## config.mk

```make
export PLATFORM = ihp-sg13g2
export DESIGN_NAME = barrel_shifter_pipe
export DESIGN_NICKNAME = d
export VERILOG_FILES = /design/src/rtl/barrel_shifter_pipe.sv
export SDC_FILE = /design/constraint.sdc
export NUM_CORES = 1
export LEC_CHECK = 0
export ABC_CLOCK_PERIOD_IN_PS = 3240
export BUFFER_PORTS_ARGS = -buffer_cell sg13g2_buf_4
export CORE_MARGIN = 35
export CORE_UTILIZATION = 55
export CTS_CLUSTER_DIAMETER = 200
export DETAILED_ROUTE_END_ITERATION = 8
export PLACE_DENSITY = 0.78
export SETUP_SLACK_MARGIN = 0.05
export SLEW_MARGIN = 0
export SYNTH_ARGS = -nofsm -noshare
export SYNTH_HDL_FRONTEND = slang
export SYNTH_SLANG_ARGS = --single-unit
```

## constraint.sdc

```tcl
create_clock -name clk -period 3.24 [get_ports clk]
set_clock_uncertainty 0.2 [all_clocks]
set_input_delay 0.486 -clock clk [delete_from_list [all_inputs] [get_ports clk]]
set_output_delay 0.486 -clock clk [all_outputs]
set_load 0.1 [all_outputs]
```

## src/rtl/barrel_shifter_pipe.sv

```systemverilog
// Pipelined LSL/LSR/ASR/ROL/ROR barrel shifter, one log2 step per register stage; latency AMT_W cycles.
// Backpressure: one global advance (out_ready | ~out_valid) stalls every stage together; in_ready follows it.
module barrel_shifter_pipe #(
    parameter  int WIDTH = 8,
    localparam int AMT_W = $clog2(WIDTH)
) (
    input  logic             clk,
    input  logic             reset_n,
    input  logic             in_valid,
    output logic             in_ready,
    input  logic [WIDTH-1:0] in_data,
    input  logic [AMT_W-1:0] in_amt,
    input  logic [2:0]       in_mode,
    output logic             out_valid,
    input  logic             out_ready,
    output logic [WIDTH-1:0] out_data,
    output logic             out_zero,
    output logic             out_badmode
);

    localparam logic [2:0] MODE_LSL = 3'd0;
    localparam logic [2:0] MODE_LSR = 3'd1;
    localparam logic [2:0] MODE_ASR = 3'd2;
    localparam logic [2:0] MODE_ROL = 3'd3;
    localparam logic [2:0] MODE_ROR = 3'd4;

    function automatic logic [WIDTH-1:0] shift_step(
        input logic [WIDTH-1:0] d,
        input logic [2:0]       mode,
        input int unsigned      s
    );
        logic [WIDTH-1:0] r;
        case (mode)
            MODE_LSL: r = d << s;
            MODE_LSR: r = d >> s;
            MODE_ASR: r = $signed(d) >>> s;
            MODE_ROL: r = (d << s) | (d >> (WIDTH - s));
            MODE_ROR: r = (d >> s) | (d << (WIDTH - s));
            default:  r = d;
        endcase
        return r;
    endfunction

    logic [WIDTH-1:0] data_q   [AMT_W];
    logic [AMT_W-1:0] amt_q    [AMT_W];
    logic [2:0]       mode_q   [AMT_W];
    logic [AMT_W-1:0] vld_q;

    logic [WIDTH-1:0] src_data [AMT_W];
    logic [AMT_W-1:0] src_amt  [AMT_W];
    logic [2:0]       src_mode [AMT_W];
    logic [AMT_W-1:0] src_vld;
    logic [WIDTH-1:0] nxt_data [AMT_W];
    logic             adv;

    always_comb begin
        adv      = out_ready | ~vld_q[AMT_W-1];
        in_ready = reset_n & adv;

        src_data[0] = in_data;
        src_amt[0]  = in_amt;
        src_mode[0] = in_mode;
        src_vld[0]  = in_valid & in_ready;
        for (int k = 1; k < AMT_W; k++) begin
            src_data[k] = data_q[k-1];
            src_amt[k]  = amt_q[k-1];
            src_mode[k] = mode_q[k-1];
            src_vld[k]  = vld_q[k-1];
        end

        // amt is carried pre-shifted, so bit 0 is always this stage's 2^k select.
        for (int k = 0; k < AMT_W; k++) begin
            nxt_data[k] = src_amt[k][0] ? shift_step(src_data[k], src_mode[k], 1 << k)
                                        : src_data[k];
        end
    end

    always_ff @(posedge clk or negedge reset_n) begin
        if (!reset_n) begin
            vld_q <= '0;
            for (int k = 0; k < AMT_W; k++) begin
                data_q[k] <= '0;
                amt_q[k]  <= '0;
                mode_q[k] <= '0;
            end
        end else if (adv) begin
            vld_q <= src_vld;
            for (int k = 0; k < AMT_W; k++) begin
                data_q[k] <= nxt_data[k];
                amt_q[k]  <= src_amt[k] >> 1;
                mode_q[k] <= src_mode[k];
            end
        end
    end

    assign out_valid   = vld_q[AMT_W-1];
    assign out_data    = data_q[AMT_W-1];
    assign out_zero    = (data_q[AMT_W-1] == '0);
    assign out_badmode = (mode_q[AMT_W-1] > MODE_ROR);

endmodule

```

==> impl_metrics.tcl, run 1 <==
set metrics [dict create \
    port_buffers 29 \
    critPathArrivalTime_ns 1.03 \
    register_area_sq_um 1911 \
    drv_fanout 0 \
    clock_latency_ns 0.22 \
    core_area_sq_um 7185 \
    report.final.slew_viol_count 0 \
    wl_metal3_mm 3.289 \
    cts_setup_buffers 0 \
    hold_path_class "flip-flop to flip-flop" \
    die-width_um 156.6 \
    ctsHtreeMaxLevel 3 \
    wl_per_cell_um 26.06 \
    grt_pass1_vias 1860 \
    hpwlAfterDp_mm 6.052 \
    max-cap-violations 0 \
    num-nets-final 307 \
    max_slew_margin 0.8462 \
    antenna_left 0 \
    fin_crit_sh 0.5299 \
    drc 0 \
    most-common-layout-cells "dfrbpq_1 (39), buf_4 (38), o21ai_1 (29)" \
    multiInputGateArea_sq_um 1927 \
    vias_per_cell 6.653 \
    dieHeight_um 156.6 \
    finalSetupTns_ns 0 \
    drive_gt1_frac 0.1424 \
    dieArea_sq_um 24530 \
    n_fill_cell 369 \
    use_metal3 0.06723 \
    num_vias 1916 \
    syn-num-nets 267 \
    cp-start-kind "input port" \
    hold_viol 0 \
    firstDrtPassIters 4 \
    ioPinCount 30 \
    hold_buffers 0 \
    rsz0062_at_grt "false" \
    syn2layout_area_growth_pct 12.53 \
    required_ns 2.55 \
    post_synth.cell_area_avg_sq_um 16.57 \
    rows 22 \
    p_per_area_nw_per_um2 360.8 \
    period_minus_slack_ns 1.717 \
    busiest_layer "Metal2" \
    tightestPinTransition_ns 0.3857 \
    antenna_found_initial 0 \
    grt_max_degree 9 \
    setup_viol 0 \
    final_common_cell "dfrbpq_1" \
    grt_first_pass_wirelength_mm 11.69 \
    tap-cell-count 0 \
    globalRoutemetal2Util 0.1042 \
    drt_iter0_drc 147 \
    clock_path_buffers 2 \
    clockRootBuffer "buf_4" \
    status "complete, no violations" \
    wl_metal2_mm 3.957 \
    p_leak_nw 185.4 \
    antenna_cells 0 \
    synthesis.area_sq_um 4126 \
    max_freq_mhz 582.5 \
    ctsResizeCount 0 \
    fin_util 0.6462 \
    final_cells 288 \
    end_kind "primary output" \
    dr_wl_metal4_um 257 \
    cts.sinks 39 \
    synthCells 249 \
    dp_cells 278 \
    ys_types 26 \
    critPathMaxFanout 7 \
    grtUsageTotal 0.04213 \
    gp_congestion 0.4995 \
    crit_type "input port to primary output" \
    initial_core_util 0.5742 \
    yosysWarnings 1 \
    tritoncts "built" \
    numCtsBuffers 9 \
    gr-usage-metal4 0.001094 \
    ir_worst_vdd_mv 2.855 \
    ys_seq_area_frac 0.4632 \
    clkTransAtPathRegs_ns 0.04 \
    ys_ff_latch 39 \
    overflow 0 \
    wl_mm 7.504 \
]
-- metrics by stage --
| stage | cell area (sq um) | power, mW | setup slack [ns] | hold WS [ns] |
|---|---|---|---|---|
| floorplan | 4126 | 1.334 | 1.318 | 0.06041 |
| global placement | 4507 | 1.471 | 1.522 | 0.06942 |
| detailed placement | 4507 | 1.484 | 1.497 | 0.07459 |
| CTS | 4643 | 1.687 | 1.516 | 0.08773 |
| global route | 4643 | 1.751 | 1.478 | 0.1051 |
| finish | 4643 | 1.675 | 1.523 | 0.08664 |
-- where the power goes --
group          total, mW  switching (mW)  internal (mW)
Clock              0.203           0.100          0.102
Combinational      0.551           0.354          0.197
Sequential         0.921          0.0877          0.833
Total               1.68           0.542           1.13
-- flip-flops by register name, summed over array words and instances, names as in the netlist --
signal / cells
vld_q: 3
data_q: 16
mode_q: 9
amt_q: 3
out_data: 8
-- worst max-delay path: stages --
cell	delay (ns)
buf_4	0.06
nand2b_1	0.20
and2_1	0.14
buf_4	0.14
-- cell usage after synthesis --
cell type / instances / area share
dfrbpq_1: 39 / 0.46
o21ai_1: 29 / 0.064
a22oi_1: 24 / 0.063
mux2_1: 24 / 0.11
nand2_1: 20 / 0.035
buf_1: 15 / 0.026
inv_1: 15 / 0.020
a221oi_1: 13 / 0.046
nor2b_1: 13 / 0.029
and3_1: 11 / 0.034
a21oi_1: 7 / 0.015
and2_1: 7 / 0.015
nor2_1: 6 / 0.011
buf_2: 5 / 0.011
nor3_1: 4 / 0.0088
nand2b_1: 3 / 0.0066
buf_4: 2 / 0.0070
nand3_1: 2 / 0.0044
nor4_1: 2 / 0.0053
xnor2_1: 2 / 0.0070
a21oi_2: 1 / 0.0035
and4_1: 1 / 0.0035
buf_8: 1 / 0.0057
mux2_2: 1 / 0.0048
nor2_2: 1 / 0.0026
or3_1: 1 / 0.0031
-- final cells by class --
cell class,count,area share
multi-input combinational,172,0.4150
sequential,39,0.4115
timing repair buffer,52,0.1266
clock buffer,9,0.02814
inverter,15,0.01758
clock inverter,1,0.001172
-- final timing paths --
kind	startpoint	slack [ns]	cells past startpoint	to
worst min register to register	vld_q[1]	0.09	1	vld_q[2]
worst max register to register	vld_q[2]	1.78	6	out_data[4]
min in group asynchronous	reset_n	0.46	2	vld_q[0]
worst min-delay path	vld_q[1]	0.09	1	vld_q[2]
max in group asynchronous	reset_n	1.85	4	data_q[12]
worst max-delay path	out_ready	1.52	4	in_ready
-- cells by family after synthesis --
logic type | count (synthesis) | synth area share
buffers and inverters | 38 | 0.06994
multiplexers | 25 | 0.1104
XOR/XNOR | 2 | 0.007038
flip-flops | 39 | 0.4632
AND/OR/NAND/NOR | 71 | 0.1579
AO/OA/AOI/OAI | 74 | 0.1916
-- per-layer routing --
layer / share of wire / up-vias
Metal5: 0 / -
Metal4: 0.034 / 0
Metal3: 0.44 / 48
Metal2: 0.53 / 863
Metal1: - / 1005
Note: power is estimated with default switching activity, not from simulation.
==> run 2: changes to the inputs <==
--- a/config.mk
+++ b/config.mk
@@ -5,13 +5,13 @@
 export SDC_FILE = /design/constraint.sdc
 export NUM_CORES = 1
 export LEC_CHECK = 0
-export ABC_CLOCK_PERIOD_IN_PS = 3240
+export ABC_CLOCK_PERIOD_IN_PS = 1550
 export BUFFER_PORTS_ARGS = -buffer_cell sg13g2_buf_4
 export CORE_MARGIN = 35
-export CORE_UTILIZATION = 55
+export CORE_UTILIZATION = 52
 export CTS_CLUSTER_DIAMETER = 200
 export DETAILED_ROUTE_END_ITERATION = 8
-export PLACE_DENSITY = 0.78
+export PLACE_DENSITY = 0.77
 export SETUP_SLACK_MARGIN = 0.05
 export SLEW_MARGIN = 0
 export SYNTH_ARGS = -nofsm -noshare
==> constraint.sdc (replaced) <==
create_clock -name clk -period 1.55 [get_ports clk]
set_clock_uncertainty 0.2 [all_clocks]
set_input_delay 0.2325 -clock clk [delete_from_list [all_inputs] [get_ports clk]]
set_output_delay 0.2325 -clock clk [all_outputs]
set_load 0.1 [all_outputs]
==> impl_metrics.tcl, run 2 (synthesized netlist as in run 1, its figures left out) <==
set metrics [dict create \
    critPathMaxFanout 3 \
    tightestPinTransition_ns 0.3402 \
    cp-start-kind "flip-flop" \
    hold_path_class "input port to flip-flop" \
    max_slew_margin 0.8643 \
    final_cells 301 \
    cp_cell_sequence "nor4_1, and2_1, buf_4" \
    regMostFlops "data_q" \
    r2r-end "data_q[11]" \
    cts.sinks 39 \
    firstDrtPassIters 4 \
    n_fill_cell 390 \
    hold_end "amt_q[6]" \
    crit_type "flip-flop to primary output" \
    hpwlAfterDp_mm 6.181 \
    num-nets-final 314 \
    fin_util 0.6457 \
    clock_latency_ns 0.22 \
    r2r_slack_ns 0.26 \
    wl_metal2_mm 4.052 \
    core_area_sq_um 7385 \
    syn2layout_area_growth_pct 15.57 \
    die-width_um 159.1 \
    setup_viol 0 \
    finalSetupTns_ns 0 \
    initial_core_util 0.5587 \
    ctsHtreeMaxLevel 3 \
    ioPinCount 30 \
    grt_pass1_vias 1868 \
    numCtsBuffers 9 \
    largest_reg_flops 16 \
    fin_crit_sh 0.8682 \
    swShare 0.3213 \
    antenna_left 0 \
    required_ns 1.12 \
    critPathArrivalTime_ns 0.91 \
    p_clk_frac 0.135 \
    clockRootBuffer "buf_4" \
    most-common-layout-cells "dfrbpq_1 (38), buf_4 (38), buf_1 (33)" \
    max_freq_mhz 743.1 \
    gp_congestion 0.4929 \
    wl_metal3_mm 3.158 \
    clkTransAtPathRegs_ns 0.04 \
    power.switching_mw 1.146 \
    whs_ns 0.01365 \
    drive_gt1_frac 0.1429 \
    port_buffers 29 \
    overflow 0 \
    min_path_cells 2 \
    tap-cell-count 0 \
    dieHeight_um 159.1 \
    status "complete, no violations" \
    hold_viol 0 \
    end_kind "primary output" \
    grt_max_degree 9 \
    power.total_mw 3.568 \
    rsz0062_at_grt "false" \
    register_area_sq_um 1912 \
    drv_fanout 0 \
    wl_per_cell_um 25.23 \
    multiInputGateArea_sq_um 1929 \
    p_leak_nw 190.2 \
    dieArea_sq_um 25300 \
    rows 22 \
    report.final.slew_viol_count 0 \
    grtUsageTotal 0.03996 \
    num_vias 1982 \
    internal_power_mw 2.422 \
    antenna_found_initial 0 \
    hold_start "in_amt[1]" \
    combPwrFrac 0.324 \
    clock_path_buffers 2 \
    ir_worst_vdd_mv 7.271 \
    antenna_cells 0 \
    reg2reg_depth 4 \
    dp_cells 282 \
    max-cap-violations 0 \
    crit_path_top_delay_cell "dfrbpq_1" \
    drc 0 \
    vias_per_cell 6.585 \
    wl_mm 7.595 \
    p_per_area_nw_per_um2 748.4 \
    p_seq_frac 0.540 \
    grt_first_pass_wirelength_mm 11.90 \
    period_minus_slack_ns 1.346 \
    tritoncts "built" \
    dr_wl_metal4_um 384 \
    slowest_delay_ns 0.20 \
    drt_iter0_drc 106 \
    reg2reg_from "mode_q[6]" \
]
[run 2: cell types whose count changed in the layout (fill, tap and decap cells not counted), sizes merged]
cell	delta
dlygate4sd3	+3
buf	+10
[run 2: final cells by class]
| type | count | share of cell area |
|---|---|---|
| clock buffer | 15 | 0.03653 |
| clock inverter | 1 | 0.001142 |
| inverter | 15 | 0.01712 |
| sequential | 39 | 0.4011 |
| timing repair buffer | 59 | 0.1397 |
| multi-input combinational | 172 | 0.4045 |
[run 2: per-layer routing]
layer / track usage / share of wire / up-vias
Metal1: - / - / 1043
Metal4: 0 / 0.051 / 0
Metal2: 0.1063 / 0.53 / 877
Metal3: 0.05859 / 0.42 / 62
Metal5: 0 / 0 / -
[run 2: timing repair]
action | CTS | global route
gates resized for setup | 0 | 0
setup buffers | 0 | 0
hold buffers | 3 | 0
hold endpoints to repair | 3 | 0
[run 2: power by group through the flow]
| stage | combinational [mW] | sequential, mW | clock [mW] |
|---|---|---|---|
| floorplan | 0.898 | 1.89 | 0 |
| global placement | 1.14 | 1.94 | 0 |
| detailed placement | 1.16 | 1.95 | 0 |
| CTS | 1.17 | 1.93 | 0.492 |
| global route | 1.25 | 1.96 | 0.523 |
| finish | 1.16 | 1.93 | 0.483 |
[run 2: worst max-delay path: cells and delay by family, from the launching register on]
| kind | cells | cell delay [ns] |
|---|---|---|
| flip-flops | 1 | 0.20 |
| AND/OR/NAND/NOR | 2 | 0.33 |
| buffers and inverters | 1 | 0.16 |
[run 2: worst max path at each step]
stage / startpoint / end / slack [ns] / depth (start not counted)
2_1_floorplan: vld_q[2] / in_ready / 0.18 / 4
3_3_place_gp: in_mode[0] / data_q[19] / 0.24 / 5
3_5_place_dp: in_mode[0] / data_q[21] / 0.22 / 5
4_1_cts: out_data[2] / out_zero / 0.17 / 3
5_1_grt: out_data[2] / out_zero / 0.08 / 3
6_report: out_data[4] / out_zero / 0.20 / 3
[run 2: metrics by stage]
step | setup WS [ns] | instance area, sq um
floorplan | 0.1798 | 4130
detailed placement | 0.2240 | 4540
global route | 0.07729 | 4768
finish | 0.2043 | 4768
global placement | 0.2381 | 4540
CTS | 0.1660 | 4768
==> run 3: changes to the inputs <==
--- a/config.mk
+++ b/config.mk
@@ -7,11 +7,12 @@
 export LEC_CHECK = 0
 export ABC_CLOCK_PERIOD_IN_PS = 1550
 export BUFFER_PORTS_ARGS = -buffer_cell sg13g2_buf_4
+export CORE_ASPECT_RATIO = 0.5
 export CORE_MARGIN = 35
 export CORE_UTILIZATION = 52
 export CTS_CLUSTER_DIAMETER = 200
 export DETAILED_ROUTE_END_ITERATION = 8
-export PLACE_DENSITY = 0.77
+export PLACE_DENSITY = 0.76
 export SETUP_SLACK_MARGIN = 0.05
 export SLEW_MARGIN = 0
 export SYNTH_ARGS = -nofsm -noshare
==> impl_metrics.tcl, run 3 (synthesized netlist as in run 1, its figures left out) <==
set metrics [dict create \
    clock_path_buffers 2 \
    drc 0 \
    setup_viol 0 \
    tritoncts "built" \
    tightestPinTransition_ns 0.3390 \
    die-width_um 196.0 \
    reg2reg_from "mode_q[8]" \
    wl_per_cell_um 26.05 \
    wl_metal3_mm 3.802 \
    antenna_found_initial 0 \
    clock_latency_ns 0.23 \
    antenna_cells 0 \
    ir_worst_vdd_mv 10.43 \
    power.total_mw 3.580 \
    status "complete, no violations" \
    r2r_slack_ns 0.22 \
    hold_end "data_q[22]" \
    min_path_cells 3 \
    clockRootBuffer "buf_4" \
    grt_first_pass_wirelength_mm 12.37 \
    gp_congestion 0.5153 \
    max_slew_margin 0.8648 \
    end_kind "primary output" \
    max-cap-violations 0 \
    core_area_sq_um 7131 \
    wl_mm 7.814 \
    p_leak_nw 176.8 \
    report.final.slew_viol_count 0 \
    hpwlAfterDp_mm 6.174 \
    hold_viol 0 \
    initial_core_util 0.5786 \
    period_minus_slack_ns 1.418 \
    num-nets-final 313 \
    wl_metal2_mm 3.749 \
    finalSetupTns_ns 0 \
    fin_crit_sh 0.9146 \
    r2r-end "data_q[11]" \
    regMostFlops "data_q" \
    drv_fanout 0 \
    overflow 0 \
    hold_start "in_data[6]" \
    dieHeight_um 133.0 \
    p_per_area_nw_per_um2 744.2 \
    grt_pass1_vias 1988 \
    required_ns 1.12 \
    ctsHtreeMaxLevel 3 \
    reg2reg_depth 4 \
    cp-start-kind "input port" \
    clkTransAtPathRegs_ns 0.04 \
    hold_path_class "input port to flip-flop" \
    cts.sinks 39 \
    crit_type "input port to primary output" \
    critPathMaxFanout 8 \
    syn2layout_area_growth_pct 16.58 \
    grtUsageTotal 0.04014 \
    dr_wl_metal4_um 263 \
    ctsResizeCount 0 \
    rows 15 \
    rsz0062_at_grt "false" \
    vias_per_cell 6.517 \
    firstDrtPassIters 6 \
    largest_reg_flops 16 \
    port_buffers 29 \
    critPathArrivalTime_ns 0.99 \
    max_freq_mhz 705.4 \
    grt_max_degree 9 \
    drt_iter0_drc 138 \
    drive_gt1_frac 0.1667 \
    ioPinCount 30 \
    numCtsBuffers 9 \
    num_vias 1955 \
    most-common-layout-cells "dfrbpq_1 (38), buf_4 (38), o21ai_1 (29)" \
    tap-cell-count 0 \
    antenna_left 0 \
    dieArea_sq_um 26060 \
]
==> run 3: cell count changes in the layout (fill, tap and decap cells not counted) <==
cell and delta:
buf_1 -12, dlygate4sd3_1 +4, buf_2 +7
==> run 3: stage by stage <==
step                      cell area [sq um]  utilization  hold slack [ns]  instances  setup slack, ns
after global routing                   4810       0.6746         0.003896        300          0.07427
after detailed placement               4516       0.6333          0.08265        277           0.1787
after floorplan                        4130            -          0.06041        249           0.1798
after global placement                 4516       0.6333          0.07061        277           0.2361
final                                  4810       0.6746          0.02124        300           0.1323
after CTS                              4745       0.6654         0.003247        296           0.1912
==> run 3: metal layers <==
metal   share of wire  track usage  up-vias
Metal1              -            -     1026
Metal2           0.48      0.08957      879
Metal3           0.49      0.07227       50
Metal4          0.034    0.0003317        0
Metal5              0            0        -
==> run 3: what timing repair did <==
| action | in CTS | in global routing |
|---|---|---|
| endpoints found under the setup margin | 0 | 0 |
| endpoints found under the hold margin | 3 | 7 |
| hold buffers | 3 | 4 |
| setup buffers | 0 | 0 |
==> run 3: layout make-up <==
class	instances	area (sq um)
fillers	350	2321
multi-input cells	172	1929
flip-flops and latches	39	1912
repair buffers	58	707.6
clock buffers	15	174.2
inverters	15	81.65
clock inverters	1	5.443
==> run 3: power breakdown <==
part	total (mW)	internal [mW]	switching, mW
combinational	1.16	0.427	0.734
clock	0.486	0.258	0.228
sequential	1.93	1.74	0.191
==> run 3: how the worst max path moves through the flow <==
| stage | startpoint | endpoint | slack (ns) |
|---|---|---|---|
| floorplan | vld_q[2] | in_ready | 0.18 |
| global placement | in_mode[1] | data_q[21] | 0.24 |
| detailed placement | out_ready | data_q[15] | 0.18 |
| CTS | vld_q[2] | in_ready | 0.19 |
| global route | mode_q[8] | data_q[13] | 0.07 |
| finish | reset_n | in_ready | 0.13 |
==> run 3: critical path, stage by stage <==
cell	delay, ns
dlygate4sd3_1	0.35
buf_4	0.12
and2_2	0.11
buf_4	0.16
